[config.mk]
export PLATFORM = ihp-sg13g2
export DESIGN_NAME = instruction_cycle_controller
export DESIGN_NICKNAME = d
export VERILOG_FILES = /design/src/rtl/control_pkg.sv /design/src/rtl/step_tracker.sv /design/src/rtl/instruction_cycle_controller.sv
export SDC_FILE = /design/constraint.sdc
export NUM_CORES = 1
export LEC_CHECK = 0
export BUFFER_PORTS_ARGS = -buffer_cell sg13g2_buf_2
export CAP_MARGIN = 20
export CORE_MARGIN = 20
export CORE_UTILIZATION = 43
export CTS_BUF_LIST = sg13g2_buf_4
export DETAILED_ROUTE_END_ITERATION = 8
export PLACE_DENSITY = 0.85
export SLEW_MARGIN = 10
export SYNTH_ARGS = -nofsm -noshare
export SYNTH_HDL_FRONTEND = slang
export SYNTH_HIERARCHICAL = 1
export SYNTH_SLANG_ARGS = --single-unit
[constraint.sdc]
create_clock -name clock -period 1.7 [get_ports clock]
set_clock_uncertainty 0.15 [all_clocks]
set_input_delay 0.425 -clock clock [delete_from_list [all_inputs] [get_ports clock]]
set_output_delay 0.425 -clock clock [all_outputs]
set_load 0.03 [all_outputs]
[src/rtl/control_pkg.sv]
// Shared types and constants for the basic-computer instruction-cycle controller.
// Phases, fetch/interrupt strobe bundle and the fixed step positions.
package control_pkg;

  typedef enum logic [2:0] {
    PH_HALTED,
    PH_FETCH,
    PH_DECODE,
    PH_INDIRECT,
    PH_EXECUTE,
    PH_INTERRUPT
  } phase_t;

  typedef struct packed {
    logic ar_load_pc;
    logic ir_load_mem;
    logic pc_inc;
    logic ar_load_ir;
    logic decode_load;
    logic ar_load_mem;
    logic ar_clear;
    logic tr_load_pc;
    logic mem_write_tr;
    logic pc_clear;
    logic ien_clear;
  } cycle_ops_t;

  localparam logic [2:0] OPCODE_REGISTER_IO = 3'd7;
  localparam int STEP_DECODE = 2;
  localparam int STEP_INDIRECT = 3;

endpackage

[src/rtl/step_tracker.sv]
// Shadow copy of the sequence counter; flags a timer that is not one-hot,
// disagrees with the shadow step, or is about to wrap.
module step_tracker #(
  parameter int BITS = 4
) (
  input  logic              clock,
  input  logic              reset_n_in,
  input  logic [2**BITS-1:0] timer_in,
  input  logic              sc_clear,
  output logic [BITS-1:0]   step_out,
  output logic              timing_fault
);

  localparam int N = 2**BITS;
  localparam logic [N-1:0] ONE = {{(N-1){1'b0}}, 1'b1};

  logic [N-1:0] expected;
  logic one_hot;
  logic mismatch;
  logic wrap;

  always_comb begin
    expected = ONE << step_out;
    one_hot = (timer_in != '0) &&
              ((timer_in & (timer_in - ONE)) == '0);
    mismatch = (timer_in != expected);
    wrap = (step_out == '1) && !sc_clear;
    timing_fault = !one_hot || mismatch || wrap;
  end

  always_ff @(posedge clock or negedge reset_n_in) begin
    if (!reset_n_in) begin
      step_out <= '0;
    end else if (sc_clear) begin
      step_out <= '0;
    end else begin
      step_out <= step_out + BITS'(1);
    end
  end

endmodule

[src/rtl/instruction_cycle_controller.sv]
// Fetch/decode/indirect/execute/interrupt sequencer for the basic computer.
// Owns the S and R flip-flops and drives the sequence-counter clear.
module instruction_cycle_controller
  import control_pkg::*;
#(
  parameter int BITS = 4
) (
  input  logic               clock,
  input  logic               reset_n_in,
  input  logic [2**BITS-1:0] timer_in,
  input  logic [3:0]         opcode_in,
  input  logic               ien_in,
  input  logic               fgi_in,
  input  logic               fgo_in,
  input  logic               start_in,
  input  logic               halt_in,
  input  logic               execute_done_in,
  output logic               sc_clear_out,
  output phase_t             phase_out,
  output logic [BITS-1:0]    step_out,
  output logic               fault_out,
  output cycle_ops_t         ops_out,
  output logic               execute_out
);

  logic s_q;
  logic r_q;
  logic timing_fault;
  logic r_set;
  logic fault_now;

  step_tracker #(.BITS(BITS)) u_step (
    .clock       (clock),
    .reset_n_in  (reset_n_in),
    .timer_in    (timer_in),
    .sc_clear    (sc_clear_out),
    .step_out    (step_out),
    .timing_fault(timing_fault)
  );

  always_comb begin
    ops_out = '0;
    sc_clear_out = 1'b0;
    execute_out = 1'b0;
    unique case (phase_out)
      PH_HALTED: sc_clear_out = 1'b1;
      PH_FETCH: begin
        ops_out.ar_load_pc = timer_in[0];
        ops_out.ir_load_mem = timer_in[1];
        ops_out.pc_inc = timer_in[1];
      end
      PH_DECODE: begin
        ops_out.decode_load = 1'b1;
        ops_out.ar_load_ir = 1'b1;
      end
      PH_INDIRECT: ops_out.ar_load_mem = opcode_in[3];
      PH_EXECUTE: begin
        execute_out = 1'b1;
        sc_clear_out = execute_done_in | halt_in;
      end
      PH_INTERRUPT: begin
        ops_out.ar_clear = timer_in[0];
        ops_out.tr_load_pc = timer_in[0];
        ops_out.mem_write_tr = timer_in[1];
        ops_out.pc_clear = timer_in[1];
        ops_out.pc_inc = timer_in[STEP_DECODE];
        ops_out.ien_clear = timer_in[STEP_DECODE];
        sc_clear_out = timer_in[STEP_DECODE];
      end
      default: sc_clear_out = 1'b1;
    endcase
  end

  always_comb begin
    fault_now = (phase_out != PH_HALTED) && timing_fault;
    r_set = s_q && (phase_out != PH_INTERRUPT) &&
            (step_out >= BITS'(STEP_INDIRECT)) &&
            ien_in && (fgi_in || fgo_in);
  end

  // A timing fault overrides every other event in the same cycle.
  always_ff @(posedge clock or negedge reset_n_in) begin
    if (!reset_n_in) begin
      phase_out <= PH_HALTED;
      s_q <= 1'b0;
      r_q <= 1'b0;
      fault_out <= 1'b0;
    end else if (fault_now) begin
      fault_out <= 1'b1;
      s_q <= 1'b0;
      phase_out <= PH_HALTED;
    end else begin
      if (r_set) r_q <= 1'b1;
      unique case (phase_out)
        PH_HALTED: begin
          if (start_in) begin
            s_q <= 1'b1;
            phase_out <= r_q ? PH_INTERRUPT : PH_FETCH;
          end
        end
        PH_FETCH: begin
          if (timer_in[STEP_DECODE-1]) phase_out <= PH_DECODE;
        end
        PH_DECODE: begin
          if (opcode_in[2:0] == OPCODE_REGISTER_IO)
            phase_out <= PH_EXECUTE;
          else
            phase_out <= PH_INDIRECT;
        end
        PH_INDIRECT: phase_out <= PH_EXECUTE;
        PH_EXECUTE: begin
          if (halt_in) begin
            s_q <= 1'b0;
            phase_out <= PH_HALTED;
          end else if (execute_done_in) begin
            phase_out <= r_q ? PH_INTERRUPT : PH_FETCH;
          end
        end
        PH_INTERRUPT: begin
          if (timer_in[STEP_DECODE]) begin
            r_q <= 1'b0;
            phase_out <= PH_FETCH;
          end
        end
        default: phase_out <= PH_HALTED;
      endcase
    end
  end

endmodule

==> out/qor.csv <==
metric;value;unit
cts hold-fix bufs;0;
WL final;5.85;mm
DRC;0;
antenna-violating nets left;0;
max-fanout violation count;0;
outcome;finished, violations left;
global-route wire length before repair;8.42;mm
largest net degree at the start of global routing;9;
count of mapped cells out of synthesis;162;
Row Count;17;
largest cells by area after synthesis;dfrbpq_1, o21ai_1, nand2b_1;
fillers;224;
vias per std cell;5.81;
failing checks;setup timing;
clock latency on the worst-skew pair;0.17;ns
Syn Nets;190;
TritonCTS Buffers;3;
vias post-DR;1523;
CTS sink cnt;10;
LEAKAGE;108;nW
CTS clk-pin slew, worst paths;0.05;ns
core box area;4320;um^2
GP Congestion;0.558;
synthesized area;1980;um^2
crit path max-delay cell type;nand3_1;
register area share after synthesis;24.8;%
Peak Freq;0.549;GHz
Area growth, synth to finish;48.4;%
Critical Path Fanout Max;2;
RSZ-0062 raised after global routing;yes;
CP Launch Type;primary input;
Die Area;11600;um^2
setup TNS;-0.332;ns
Worst-Margin Slew;0.185;ns
tap cells;0;
Hold WS;0.134;ns
Top cell by count, worst path;buf_1;
Final Critical Period;1.82;ns
CP Cell Sequence;buf_8 -> nor2_2 -> nand3_1 -> buf_1 -> buf_1 -> buf_1 -> buf_2 -> buf_1 -> buf_2 -> buf_2 -> buf_1 -> buf_1 -> buf_1 -> buf_1 -> a21oi_2 -> inv_1 -> a22oi_1;
die width;108;um
wire per inst;22.3;um
Final Cycle Share;107;%
antenna cell count;0;
Slew Limit Fails;0;
CP required;1.58;ns
Peak VDD IR;0.00348;V
initial core utilization;45.8;%
syn avg cell area;12.2;um^2
Yosys top cell by area;dfrbpq_1;
Finished Layout Cells;262;
critical path arrival;1.70;ns
initial antenna violation count;0;
maximum clock path buffer count;2;
synth unique cells;29;
# placed instances;243;
CTS tree;built;
crit path kind;in2reg;
final setup vio count;3;
setup ws final;-0.122;ns
max-capacitance violation count;0;
H-tree Lvls;1;
max incr delay on CP;0.12;ns
worst rel slew slack;92.6;%
register bit total from synthesis;10;
Overflow after GRT;0;
commonest non-fill, non-tap cell in the layout;buf_2;
io pins;49;
Core Util, Final;67.9;%
Crit. End Element;flop;
detailed placement HPWL;4.16;mm
initial DRC count;143;
highest-count cells in the layout ignoring fill and taps;buf_2, buf_1, o21ai_1, nor2_1, nand2b_1;
pwr/cell area;449;nW/um^2
PortBufs;48;
share of layout cells above drive strength 1;31.3;%
first-pass iteration count of the detailed router;4;
Top FF cell, synth;dfrbpq_1;
Nets;291;
vias in the first global route;1393;
Worst Hold Class;reg2reg;
Yosys warnings;4;
share of the synthesized area in the top cell type;24.8;%
CTS root buf;buf_4;
gr usage total;6.57;%
Chip Height;108;um
final hold violation count;0;
[critical path, delay by kind of cell]
kind / cells / cell delay [ns]
AOI/OAI and AO/OA: 2 / 0.19
and+or+nand+nor: 2 / 0.20
buffers and inverters: 13 / 0.89
[metal layers]
metal | routed length [um] | global-route usage [%] | up-vias
Metal5 | 3 | 0 | -
Metal4 | 467 | 0.517 | 2
Metal3 | 2270 | 8.94 | 86
Metal2 | 3110 | 18.1 | 667
Metal1 | - | - | 768
[synthesized netlist by cell type (2+ instances only)]
cell	instances
a21o_1	2
a21oi_1	11
a221oi_1	4
a22oi_1	3
and2_1	9
and3_1	3
and4_1	2
buf_1	4
buf_8	3
dfrbpq_1	10
inv_1	9
nand2_1	11
nand2b_1	14
nand3_1	5
nand4_1	4
nor2_1	17
nor2b_1	11
nor3_1	6
nor3_2	2
o21ai_1	16
or2_1	7
xor2_1	2
[where the power goes]
group / internal (mW) / switching (mW) / total (mW)
Sequential: 0.391 / 0.0487 / 0.440
Combinational: 0.361 / 0.390 / 0.751
Clock: 0.0667 / 0.0568 / 0.123
[cells by family (layout without fill, tap and decap cells)]
family	Yosys count	in the layout	synth area share, %
simple gates	95	95	44.0
buf+inv	17	117	9.83
flops	10	10	24.8
xor+xnor	3	3	2.20
mux	1	1	0.918
compound gates	36	36	18.3
[through the flow]
stage	total power, mW	area [um^2]	setup slack (ns)
6_report	1.32	2930	-0.122
5_1_grt	1.38	2930	-0.253
3_3_place_gp	1.07	2610	-0.155
4_1_cts	1.21	2750	0.000933
2_1_floorplan	0.896	1990	-0.0706
3_5_place_dp	1.08	2610	-0.188
[final cells by class]
class / instances / area [um^2] / share of cell area (%)
inverter: 9 / 52.6 / 1.79
clock inverter: 1 / 5.44 / 0.186
multi-input combinational: 135 / 1340 / 45.8
sequential: 10 / 497 / 17.0
clock buffer: 3 / 43.5 / 1.49
timing repair buffer: 104 / 991 / 33.8
[registers in the layout (all words and copies together), names as in the netlist]
register and flops:
r_q 1, fault_out 1, u_step/step_out 4, s_q 1, phase_out 3
[path summary, 6_finish.rpt]
kind | startpoint | to | slack [ns] | cells after the start
setup / recovery | execute_done_in | phase_out[0] | -0.12 | 17
hold / removal | fault_out | fault_out | 0.13 | 1
setup reg to reg | u_step/step_out[0] | phase_out[2] | -0.12 | 13
hold reg to reg | fault_out | fault_out | 0.13 | 1
max in group asynchronous | reset_n_in | u_step/step_out[1] | 0.83 | 2
min in group asynchronous | reset_n_in | phase_out[2] | 0.31 | 1
[timing repair]
action / CTS / global route
endpoints found under the setup margin: 4 / 11
resized for setup: 3 / 21
setup buffers: 11 / 5
pin swaps: 3 / 11
Power figures use the tool's default switching activity.
